`src/rtl/mc_main_ctrl.sv`:
```
// rtl/mc_main_ctrl.sv - multi-cycle RV32I subset main control FSM
module mc_main_ctrl #(
    parameter int STATE_W = 4
) (
    input  logic               clk,
    input  logic               rst_n,
    input  logic [6:0]         op,
    input  logic               zero,
    input  logic               mem_ready,
    output logic [1:0]         alu_op,
    output logic [1:0]         alu_src_a,
    output logic [1:0]         alu_src_b,
    output logic [1:0]         result_src,
    output logic [1:0]         imm_src,
    output logic               adr_src,
    output logic               ir_write,
    output logic               pc_write,
    output logic               mem_write,
    output logic               reg_write,
    output logic               illegal,
    output logic [STATE_W-1:0] state
);

    localparam logic [6:0] OP_LW  = 7'b0000011;
    localparam logic [6:0] OP_SW  = 7'b0100011;
    localparam logic [6:0] OP_R   = 7'b0110011;
    localparam logic [6:0] OP_I   = 7'b0010011;
    localparam logic [6:0] OP_BEQ = 7'b1100011;
    localparam logic [6:0] OP_JAL = 7'b1101111;

    // Enumeration order fixes the encoding: FETCH=0 .. JAL=10, TRAP=11.
    typedef enum logic [STATE_W-1:0] {
        S_FETCH, S_DECODE, S_MEMADR, S_MEMREAD, S_MEMWB, S_MEMWRITE,
        S_EXECR, S_EXECI, S_ALUWB, S_BEQ, S_JAL, S_TRAP
    } state_t;

    state_t state_q, state_d;
    logic   ir_w, pc_update, branch, mem_w, reg_w;

    always_ff @(posedge clk or negedge rst_n) begin
        if (!rst_n) state_q <= S_FETCH;
        else        state_q <= state_d;
    end

    always_comb begin
        state_d    = state_q;
        alu_op     = 2'b00;
        alu_src_a  = 2'b00;
        alu_src_b  = 2'b00;
        result_src = 2'b00;
        adr_src    = 1'b0;
        ir_w       = 1'b0;
        pc_update  = 1'b0;
        branch     = 1'b0;
        mem_w      = 1'b0;
        reg_w      = 1'b0;
        case (state_q)
            S_FETCH: begin
                alu_src_b  = 2'b10;
                result_src = 2'b10;
                ir_w       = mem_ready;
                pc_update  = mem_ready;
                if (mem_ready) state_d = S_DECODE;
            end
            S_DECODE: begin
                alu_src_a = 2'b01;
                alu_src_b = 2'b01;
                case (op)
                    OP_LW, OP_SW: state_d = S_MEMADR;
                    OP_R:         state_d = S_EXECR;
                    OP_I:         state_d = S_EXECI;
                    OP_BEQ:       state_d = S_BEQ;
                    OP_JAL:       state_d = S_JAL;
                    default:      state_d = S_TRAP;
                endcase
            end
            S_MEMADR: begin
                alu_src_a = 2'b10;
                alu_src_b = 2'b01;
                state_d   = (op == OP_LW) ? S_MEMREAD : S_MEMWRITE;
            end
            S_MEMREAD: begin
                adr_src = 1'b1;
                if (mem_ready) state_d = S_MEMWB;
            end
            S_MEMWB: begin
                result_src = 2'b01;
                reg_w      = 1'b1;
                state_d    = S_FETCH;
            end
            S_MEMWRITE: begin
                adr_src = 1'b1;
                mem_w   = 1'b1;
                if (mem_ready) state_d = S_FETCH;
            end
            S_EXECR: begin
                alu_src_a = 2'b10;
                alu_op    = 2'b10;
                state_d   = S_ALUWB;
            end
            S_EXECI: begin
                alu_src_a = 2'b10;
                alu_src_b = 2'b01;
                alu_op    = 2'b10;
                state_d   = S_ALUWB;
            end
            S_ALUWB: begin
                reg_w   = 1'b1;
                state_d = S_FETCH;
            end
            S_BEQ: begin
                alu_src_a = 2'b10;
                alu_op    = 2'b01;
                branch    = 1'b1;
                state_d   = S_FETCH;
            end
            S_JAL: begin
                alu_src_a = 2'b01;
                alu_src_b = 2'b10;
                pc_update = 1'b1;
                state_d   = S_ALUWB;
            end
            default: state_d = S_TRAP;
        endcase
    end

    always_comb begin
        case (op)
            OP_SW:   imm_src = 2'b01;
            OP_BEQ:  imm_src = 2'b10;
            OP_JAL:  imm_src = 2'b11;
            default: imm_src = 2'b00;
        endcase
    end

    // Strobes are gated by rst_n so nothing fires while reset is held.
    assign ir_write  = ir_w & rst_n;
    assign pc_write  = (pc_update | (branch & zero)) & rst_n;
    assign mem_write = mem_w & rst_n;
    assign reg_write = reg_w & rst_n;
    assign illegal   = (state_q == S_TRAP);
    assign state     = state_q;

endmodule

```
`config.mk`:
```
export PLATFORM = ihp-sg13g2
export DESIGN_NAME = mc_main_ctrl
export DESIGN_NICKNAME = d
export VERILOG_FILES = /design/src/rtl/mc_main_ctrl.sv
export SDC_FILE = /design/constraint.sdc
export NUM_CORES = 1
export LEC_CHECK = 0
export BUFFER_PORTS_ARGS = -buffer_cell sg13g2_buf_2
export CAP_MARGIN = 20
export CORE_AREA = 24 24 87 90
export DETAILED_ROUTE_END_ITERATION = 8
export DIE_AREA = 0 0 111 114
export GPL_ROUTABILITY_DRIVEN = 0
export HOLD_SLACK_MARGIN = 0.05
export PLACE_DENSITY_LB_ADDON = 0.2
export SLEW_MARGIN = 0
export SYNTH_ARGS = -nofsm -noshare
export SYNTH_HDL_FRONTEND = slang
export SYNTH_SLANG_ARGS = --single-unit
```
`constraint.sdc`:
```
create_clock -name clk -period 0.8 [get_ports clk]
set_input_delay 0.16 -clock clk [delete_from_list [all_inputs] [get_ports clk]]
set_output_delay 0.16 -clock clk [all_outputs]
set_load 0.02 [all_outputs]
```
==> parameters.txt, run 1 <==
Parameter                              Value

Timing
  Hold violation count in the final report ... 0
  Fmax ... around 960 MHz
  Setup WS post-layout ... -0.2431 ns
  Unrepaired setup endpoints after global routing ... true
  Setup skew after layout ... 0.0006165 ns
  Slew Limit Fails ... 0
  Setup Viol. Count Final ... 21
  Pins over their fanout limit ... 0
  Post-route fraction of the period consumed by the critical path ... 130.4%
  Post-layout min period ... around 1.0 ns
  Tightest Pin Transition ... about 0.16 ns
  Total negative slack for setup checks ... -3.420 ns
  Slew Limit Headroom ... a little over 90%

Power and ir drop
  Cell area power density ... between 1000 and 1500 mW/mm2
  Lkg Pwr ... about 110 nW
  Max VDD drop ... around 16 mV

Global routing
  Via count of the first global-routing pass ... 1026
  Global-route wire length before repair ... between 6 and 7 mm
  Largest net degree at the start of global routing ... 9
  Number of antenna violations at the first check in global routing ... 0
  Sum of overflow across all layers after global routing ... 0
  Gr usage total ... under 10%

CTS
  Hold-fix buffer count after cts ... 0
  Clock sink count ... 4
  Number of buffers created by CTS ... 3
  H-tree lvl count ... 1
  Clock insertion delay at the later pin of the skew report ... approximately 0.13 ns
  Register clock-pin slew on the reported worst setup and hold paths ... 0.03 ns
  CTS tree ... done
  Buffer depth of the longest clock path ... 2
  Root cell of the clock tree ... buf_2

Critical path
  CP Data Required Time ... approximately 0.64 ns
  Number of buffer and inverter stages on the critical path ... 3
  Nature of the critical path startpoint ... register
  Type of element capturing the critical path ... output port
  Cell type of the slowest stage on the worst timing path ... dfrbpq_2
  WP data arrival ... approximately 0.88 ns
  Crit path launch ... state[1]$_DFFE_PN0P_
  CP max stage delay ... around 0.24 ns
  Category of the critical setup timing path ... register to output port
  Critical R2R Launch ... state[1]$_DFFE_PN0P_
  Highest fanout seen on the critical path ... 8
  Cell occurring most often along the worst timing path ... buf_2
  Kind of cell adding the most delay to the critical path ... buffers and inverters
  Critical-path cell list ... buf_2, buf_1, xnor2_1, nor3_2, buf_2

Drt
  Routed Antenna Nets ... 0
  Drt first-iter violations ... about 110
  Total DRC errors in the routed layout ... 0
  First-pass detailed-route iteration total ... 4
  Final WL ... approximately 4.4 mm
  Average via count per standard cell ... roughly 5.3
  Via Count ... 1013
  Routed wire per std cell ... about 23 um

Final layout
  Filler Cell Count ... ~210
  Ant. Diodes ... 0
  Max reg flops ... 4
  Synthesis-to-layout area growth ... 132.9%
  Fraction of final layout cells with drive strength greater than 1 ... 49.74%
  Nets ... 204

Die
  Core region area ... 0.003803 mm2
  Die width ... roughly 110 um
  Starting Density ... between 20% and 30%
  Std cell rows ... 16
  Number of tap cells inserted ... 0
  Die span in y ... between 100 and 150 um
  Die area ... about 0.013 mm2
  Count of pins on the block boundary ... 31

Synth
  Most common cell in the netlist ... nor2_1
  Total nets after synthesis ... 102
  Number of standard cells after synthesis ... between 90 and 100
  Leading post-synthesis cells by cell area ... dfrbpq_1 (19%), nor2_1 (9.2%), nand2_1 (7.1%), o21ai_1 (7.1%), nor3_1 (6.2%)
  Proportion of netlist area held by the largest area contributor ... between 10% and 20%
  Share of the yosys chip area belonging to registers ... between 10% and 20%
  Number of different library cells in the post-synthesis netlist ... 28
  Warning count from the yosys run ... 1
  Most common flop cell mapped by yosys ... dfrbpq_1
  Mean instance size in the synthesized netlist ... roughly 11 um2
  Post-synthesis cell type with the largest combined area ... dfrbpq_1
  Mapped cell area ... slightly above 0.001 mm2
  Cell types with the highest counts after synthesis ... nor2_1 (13), nand2_1 (10), o21ai_1 (8)
  Seq cells post-synth ... 4

Status
  Outcome ... finished with violations
  Violations in the final reports ... negative setup slack

Placement
  Buffers added on ports ... 30
  Detail Placement HPWL ... between 3 and 4 mm
  Placement-stage worst setup slack ... -0.1916 ns

Worst hold path
  Class of the most critical hold timing path ... input pin to register
  Critical hold path startpoint ... mem_ready

Job
  Maximum capacitance violations ... 0
==> cell usage in the layout, fill, tap and decap left out, types with 2 or more instances in the layout <==
cell	instances
nand2_1	6
nand3b_1	2
nor4_2	4
inv_4	2
nand3_1	3
dfrbpq_2	4
nand2b_1	3
a21oi_2	4
buf_1	49
or2_1	2
inv_1	2
a22oi_1	4
buf_16	3
inv_2	2
buf_2	33
nor2_1	5
buf_8	18
nand2_2	5
and3_1	2
nor2_2	8
nor3_2	6
o21ai_1	8
==> cells by family after synthesis <==
group,count (synthesis),share of synthesized area (%)
DFF,4,19.19
AOI/OAI and AO/OA,19,18.46
muxes,1,1.776
and+or+nand+nor,55,49.92
xor gates and xnor gates,2,2.842
buffers and inverters,10,7.816
==> area by class of cell <==
class,instances,area [um2],share of cell area (%)
clock buffers,3,27.22,1.144
inverters,6,47.17,1.983
multi-input cells,77,898.1,37.76
flip-flops and latches,4,203.2,8.543
repair buffers,101,1203,50.57
==> layer usage <==
metal | GRT usage (%) | routed length, um | share of wire, %
Metal4 | 0 | 139 | 3.2
Metal5 | 0 | 0 | 0
Metal3 | 6.337 | 1678 | 38
Metal2 | 12.77 | 2581 | 59
==> metrics by stage <==
stage                     total power [mW]  hold slack (ns)  util, %  instances  cell area [um2]
after global placement               2.207           0.4235    44.42        163             1689
after CTS                            2.775           0.3082    57.54        183             2188
after detailed placement             2.220           0.4274    44.42        163             1689
final                                3.222           0.3162    62.55        191             2379
after global routing                 3.444           0.3184    62.55        191             2379
after floorplan                      1.547           0.2571        -         91             1123
==> repair_timing <==
item | in CTS | in global routing
setup endpoints to repair | 21 | 21
setup buffers | 18 | 10
resized for setup | 45 | 15
pin swaps | 13 | 12
==> report_power, final <==
group          switching (mW)  internal [mW]  total [mW]
combinational            1.19           1.40        2.59
clock                  0.0439         0.0729       0.117
sequential             0.0970          0.422       0.519
==> final timing paths <==
path	cells past startpoint	slack [ns]	end
min reg2reg	3	0.44	state[3]$_DFFE_PN0P_
min in group asynchronous	2	0.37	state[2]$_DFFE_PN0P_
max	5	-0.24	adr_src
max in group asynchronous	2	0.41	state[1]$_DFFE_PN0P_
max reg2reg	7	-0.14	state[0]$_DFFE_PN0P_
min	3	0.32	state[2]$_DFFE_PN0P_
==> tightest hold or removal path: cells and delay by family <==
family	cells	cell delay (ns)
buf+inv	1	0.09
compound gates	2	0.16
No activity file was read; power rests on OpenSTA's default activity.
==> run 2: changes to the inputs <==
--- a/config.mk
+++ b/config.mk
@@ -11,8 +11,10 @@
 export DETAILED_ROUTE_END_ITERATION = 8
 export DIE_AREA = 0 0 111 114
 export GPL_ROUTABILITY_DRIVEN = 0
+export GPL_TIMING_DRIVEN = 0
 export HOLD_SLACK_MARGIN = 0.05
 export PLACE_DENSITY_LB_ADDON = 0.2
+export REMOVE_ABC_BUFFERS = 1
 export SLEW_MARGIN = 0
 export SYNTH_ARGS = -nofsm -noshare
 export SYNTH_HDL_FRONTEND = slang
==> run 2 against run 1 <==
  * The run still ends with negative setup slack unresolved
  * Global-route usage fell by 0.21 points
  * Clock power rose by 9%
  * Final cell count fell by 15%
  * First-iteration DRC count fell by 38%
  * Non-clock buffer count fell by 29
  * Critical path type unchanged
==> parameters.txt, run 2 (same netlist as run 1, synthesis figures left out) <==
Parameter                              Value

Status
  Outcome ... finished with violations
  Violations in the final reports ... negative setup slack

Drt
  Drt first-iter violations ... 69 (-38%)
  Via Count ... 918 (-9.4%)
  First-pass detailed-route iteration total ... 4 (unchanged)
  Routed Metal3 length ... 1.692 mm (+0.83%)
  Average via count per standard cell ... 5.667 (+6.8%)
  Routed length on Metal2 ... 2.297 mm (-11%)
  Total DRC errors in the routed layout ... 0 (unchanged)
  Routed Metal4 length ... 110 um (-21%)
  Routed Antenna Nets ... 0 (unchanged)
  Routed wire per std cell ... 25.31 um (+9.9%)
  Final WL ... 4.100 mm (-6.8%)

Timing
  Hold violation count in the final report ... 0 (unchanged)
  Tightest Pin Transition ... 0.1622 ns (+0.0002306 ns)
  Post-route fraction of the period consumed by the critical path ... 135.4% (+5.0 points)
  Setup skew after layout ... 0.001018 ns (+0.0004013 ns)
  Unrepaired setup endpoints after global routing ... true
  Fmax ... 923.4 MHz (-3.7%)
  Post-layout min period ... 1.083 ns (+0.03983 ns)
  Pins over their fanout limit ... 0 (unchanged)
  Slew Limit Headroom ... 93.53% (about the same)
  Setup Viol. Count Final ... 21 (unchanged)
  Setup WS post-layout ... -0.2829 ns (-0.03983 ns)
  Slew Limit Fails ... 0 (unchanged)

CTS
  Register clock-pin slew on the reported worst setup and hold paths ... 0.03 ns (about the same)
  Root cell of the clock tree ... buf_2
  H-tree lvl count ... 1 (unchanged)
  Clock insertion delay at the later pin of the skew report ... 0.14 ns (about the same)
  Number of buffers created by CTS ... 3 (unchanged)
  Buffer depth of the longest clock path ... 2 (unchanged)
  Clock sink count ... 4 (unchanged)
  CTS tree ... done

Final layout
  Synthesis-to-layout area growth ... 108.5%
  Post-Layout Cell Count ... 162 (-15%)
  Fraction of final layout cells with drive strength greater than 1 ... 54.94% (+5.2 points)
  Leading cell type in the layout, fill and taps excluded ... buf_2
  Ant. Diodes ... 0 (unchanged)
  Max reg flops ... 4 (unchanged)
  Nets ... 175 (-14%)
  Most frequent cells in the layout ... buf_2 (31), buf_1 (23), buf_8 (14)

Power and ir drop
  Lkg Pwr ... 125.1 nW (+11%)
  Max VDD drop ... 8.539 mV (-46%)
  Total power ... 3.235 mW (+0.40%)
  Cell area power density ... 1519 mW/mm2 (+12%)

Die
  Starting Density ... 26.86% (unchanged)
  Die area ... 0.01265 mm2 (unchanged)
  Die span in y ... 114 um (unchanged)
  Count of pins on the block boundary ... 31 (unchanged)
  Number of tap cells inserted ... 0 (unchanged)
  Core region area ... 0.003803 mm2 (unchanged)
  Std cell rows ... 16 (unchanged)
  Die width ... 111 um (unchanged)

Placement
  Buffers added on ports ... 30 (unchanged)
  Placed insts ... 125 (-23%)
  Detail Placement HPWL ... 2.668 mm (-12%)

Critical path
  Highest fanout seen on the critical path ... 4 (-4)
  CP Data Required Time ... 0.64 ns (about the same)
  WP data arrival ... 0.92 ns (+0.04 ns)
  Type of element capturing the critical path ... output port
  Category of the critical setup timing path ... register to output port
  Nature of the critical path startpoint ... register
  Reg2Reg Setup Slack ... -0.24 ns (-0.10 ns)

Global routing
  Gr usage total ... 4.347% (-0.21 points)
  Sum of overflow across all layers after global routing ... 0 (unchanged)
  Global-route wire length before repair ... 5.940 mm (-6.7%)
  Via count of the first global-routing pass ... 881 (-14%)
  Number of antenna violations at the first check in global routing ... 0 (unchanged)
  Largest net degree at the start of global routing ... 9 (unchanged)

Worst hold path
  Class of the most critical hold timing path ... input pin to async pin

Job
  Maximum capacitance violations ... 0 (unchanged)
-- run 2: changes by cell type in the layout (fill, tap and decap cells not counted), sizes merged --
cell	delta
buf	-29
-- run 2: stage by stage --
step	setup WS, ns	utilization, %	TNS, ns	hold WS (ns)	cell area, um2
final	-0.2829	56.01	-3.838	0.2566	2130
after CTS	-0.2865	51.10	-3.384	0.2513	1943
after floorplan	-0.3512	-	-2.213	0.2570	974.3
after global placement	-0.4275	32.78	-3.356	0.3951	1246
after global routing	-0.3452	56.01	-4.963	0.2526	2130
after detailed placement	-0.4055	34.30	-4.574	0.3150	1305
-- run 2: worst max-delay path, stage by stage (launching register included) --
cell and delay [ns]:
dfrbpq_2 0.19, buf_8 0.07, nor2b_2 0.11, a21o_1 0.12
a22oi_1 0.08, nor3_2 0.10, buf_2 0.11
-- run 2: report_power, final --
part / total, mW / internal, mW / switching, mW
clock: 0.128 / 0.0732 / 0.0542
sequential: 0.464 / 0.420 / 0.0441
combinational: 2.64 / 1.39 / 1.26
total: 3.23 / 1.88 / 1.36
-- run 2: worst paths after layout --
| kind | cells past startpoint | start | endpoint |
|---|---|---|---|
| max | 6 | state[0]$_DFFE_PN0P_ | pc_write |
| min | 1 | rst_n | state[0]$_DFFE_PN0P_ |
| max reg2reg | 9 | state[1]$_DFFE_PN0P_ | state[0]$_DFFE_PN0P_ |
| min reg2reg | 2 | state[1]$_DFFE_PN0P_ | state[3]$_DFFE_PN0P_ |
| max in group asynchronous | 1 | rst_n | state[1]$_DFFE_PN0P_ |
| min in group clk | 3 | op[4] | state[2]$_DFFE_PN0P_ |
-- run 2: per-layer routing --
metal | global-route usage [%] | up-vias | share of wire [%]
Metal4 | 0.2314 | 0 | 2.7
Metal2 | 11.49 | 419 | 56
Metal3 | 6.394 | 30 | 41
Metal5 | 0 | - | 0
Metal1 | - | 469 | -
-- run 2: final cells by class --
type | instances | area [um2]
inverter | 6 | 56.25
timing repair buffer | 72 | 945.3
multi-input combinational | 77 | 898.1
clock buffer | 3 | 27.22
fill | 223 | 1673
sequential | 4 | 203.2
-- run 2: repair_timing --
item	in CTS	in global routing
resized for setup	67	20
setup endpoints to repair	20	22
setup buffers	66	11
pin swaps	19	13
hold buffers	0	0
==> run 3: changes to the inputs <==
==> constraint.sdc (replaced) <==
create_clock -name clk -period 1.2 [get_ports clk]
set_input_delay 0.24 -clock clk [delete_from_list [all_inputs] [get_ports clk]]
set_output_delay 0.24 -clock clk [all_outputs]
set_load 0.02 [all_outputs]
==> run 3 against run 2 <==
  * The run now ends clean
  * Final cell count shrank 17%
  * Total power is 52% lower
  * Critical path depth unchanged
  * Flip-flop and latch count unchanged
  * Clock-buffer cell count is the same
  * Setup slack improved by 0.33 ns
  * Register-to-register slack better by 0.42 ns
  * First-iteration DRC count is 52% higher
  * Core utilization shrank 16 points
  * Sequential power decreased by 36%
  * Clock skew is 0.0012 ns higher
  * Largest cell class is now multi-input combinational cells
  * Highest routed layer unchanged
  * Wire length fell by 16%
==> parameters.txt, run 3 (same netlist as run 1, synthesis figures left out) <==
Parameter                              Value

Drt
  Average via count per standard cell ... 5.733 (+1.2%)
  Total DRC errors in the routed layout ... 0 (unchanged)
  Drt first-iter violations ... 105 (+52%)
  First-pass detailed-route iteration total ... 4 (unchanged)
  Via Count ... 774 (-16%)
  Routed Antenna Nets ... 0 (unchanged)
  Routed wire per std cell ... 25.45 um (+0.57%)
  Final WL ... 3.436 mm (-16%)

CTS
  Buffer depth of the longest clock path ... 2 (unchanged)
  Register clock-pin slew on the reported worst setup and hold paths ... 0.03 ns (about the same)
  Root cell of the clock tree ... buf_2
  H-tree lvl count ... 1 (unchanged)
  Hold-fix buffer count after cts ... 0 (unchanged)
  CTS tree ... done
  Clock sink count ... 4 (unchanged)
  Number of buffers created by CTS ... 3 (unchanged)
  Clock insertion delay at the later pin of the skew report ... 0.14 ns (about the same)

Die
  Std cell rows ... 16 (unchanged)
  Die width ... 111 um (unchanged)
  Die span in y ... 114 um (unchanged)
  Number of tap cells inserted ... 0 (unchanged)
  Die area ... 0.01265 mm2 (unchanged)
  Core region area ... 0.003803 mm2 (unchanged)
  Starting Density ... 26.86% (unchanged)
  Count of pins on the block boundary ... 31 (unchanged)

Critical path
  R2R Path End ... state[2]$_DFFE_PN0P_
  Depth of the worst register-to-register path ... 8 (-1)
  Highest fanout seen on the critical path ... 8 (+4)
  Type of element capturing the critical path ... output port
  Category of the critical setup timing path ... register to output port
  WP data arrival ... 0.91 ns (about the same)
  Critical R2R Launch ... state[1]$_DFFE_PN0P_
  CP Data Required Time ... 0.96 ns (+0.32 ns)
  Nature of the critical path startpoint ... register
  Reg2Reg Setup Slack ... 0.18 ns (+0.42 ns)
  Crit path launch ... state[1]$_DFFE_PN0P_

Power and ir drop
  Total power ... 1.560 mW (-52%)
  Total internal power ... 0.8463 mW (-55%)
  Share of total power in sequential cells ... 19.0% (+4.7 points)
  Switching part of the total ... 45.75% (+3.8 points)
  Portion of total power attributed to combinational logic ... 75.5% (-6.2 points)
  Cell area power density ... 1031 mW/mm2 (-32%)
  Power dissipated by switching net loads ... 0.7139 mW (-47%)
  Clock network power share ... 5.4% (+1.5 points)
  Max VDD drop ... 8.122 mV (-4.9%)
  Lkg Pwr ... 148.0 nW (+18%)

Global routing
  Largest net degree at the start of global routing ... 9 (unchanged)
  Sum of overflow across all layers after global routing ... 0 (unchanged)
  Gr usage total ... 3.714% (-0.63 points)
  Number of antenna violations at the first check in global routing ... 0 (unchanged)
  Via count of the first global-routing pass ... 776 (-12%)
  Global-route wire length before repair ... 5.112 mm (-14%)

Final layout
  Fraction of final layout cells with drive strength greater than 1 ... 40.00% (-15 points)
  Leading cell type in the layout, fill and taps excluded ... buf_2
  Max reg flops ... 4 (unchanged)
  Most frequent cells in the layout ... buf_2 (33), nor2_1 (12), nand2_1 (9), buf_1 (9), o21ai_1 (8)
  Nets ... 148 (-15%)
  Ant. Diodes ... 0 (unchanged)
  Synthesis-to-layout area growth ... 48.14%

Timing
  Setup Viol. Count Final ... 0 (-100%)
  Post-layout min period ... 1.154 ns
  Tightest Pin Transition ... 0.2189 ns (+0.05677 ns)
  Post-route fraction of the period consumed by the critical path ... between 90% and 100%
  Unrepaired setup endpoints after global routing ... true
  Hold violation count in the final report ... 0 (unchanged)
  Fmax ... 866.5 MHz
  Pins over their fanout limit ... 0 (unchanged)
  Slew Limit Headroom ... 91.27% (-2.3 points)
  Worst hold slack ... 0.3354 ns (+0.07877 ns)
  Slew Limit Fails ... 0 (unchanged)
  Setup skew after layout ... 0.002254 ns (+0.001236 ns)

Placement
  Buffers added on ports ... 30 (unchanged)
  Detail Placement HPWL ... 2.668 mm (unchanged)

Status
  Outcome ... completed

Job
  Maximum capacitance violations ... 0 (unchanged)

Worst hold path
  Class of the most critical hold timing path ... input pin to async pin
==> run 3: metal layers <==
| layer | GRT usage [%] | wire length, um | vias to the layer above |
|---|---|---|---|
| Metal1 | - | - | 413 |
| Metal2 | 9.333 | 1812 | 335 |
| Metal3 | 5.797 | 1517 | 26 |
| Metal4 | 0.2314 | 106 | 0 |
| Metal5 | 0 | 0 | - |
==> run 3: cell type report <==
class | count | area [um2]
Sequential cell | 4 | 199.6
Timing Repair Buffer | 45 | 460.9
Fill cell | 273 | 2290
Inverter | 6 | 38.10
Clock buffer | 3 | 27.22
Multi-Input combinational cell | 77 | 787.5
==> run 3: how the worst max path moves through the flow <==
stage	end	slack [ns]
after floorplan	ir_write	-0.03
after global placement	pc_write	-0.11
final	alu_src_b[0]	0.05
after global routing	pc_write	-0.03
after detailed placement	alu_src_b[0]	-0.06
after CTS	mem_write	0.002
==> run 3: critical path, stage by stage (launching register included) <==
cell and delay, ns:
dfrbpq_2 0.19, buf_8 0.08, buf_8 0.08, nand2b_2 0.13, nand3_1 0.06, and3_1 0.15
buf_8 0.09
==> run 3: power groups by stage <==
stage,clock network [mW],registers [mW],logic (mW)
floorplan,0,0.395,0.474
global placement,0,0.408,0.770
detailed placement,0,0.284,0.948
CTS,0.0855,0.293,1.09
global route,0.0946,0.302,1.30
finish,0.0845,0.297,1.18
==> run 3: per-stage QoR <==
step / instance area, um2 / instances / util (%) / setup slack, ns / setup TNS [ns]
after floorplan: 974.3 / 87 / - / -0.03118 / -0.04329
after global placement: 1246 / 117 / 32.78 / -0.1075 / -0.1075
after detailed placement: 1305 / 125 / 34.30 / -0.06414 / -0.08684
after CTS: 1437 / 131 / 37.79 / 0.001619 / 0
after global routing: 1513 / 135 / 39.79 / -0.02777 / -0.05937
final: 1513 / 135 / 39.79 / 0.04588 / 0
==> run 3: timing repair <==
action / 4_1_cts / 5_1_grt
setup buffers: 3 / 4
pin swaps: 2 / 5
resized for setup: 18 / 9
endpoints found under the setup margin: 12 / 10
gates cloned: 0 / 0
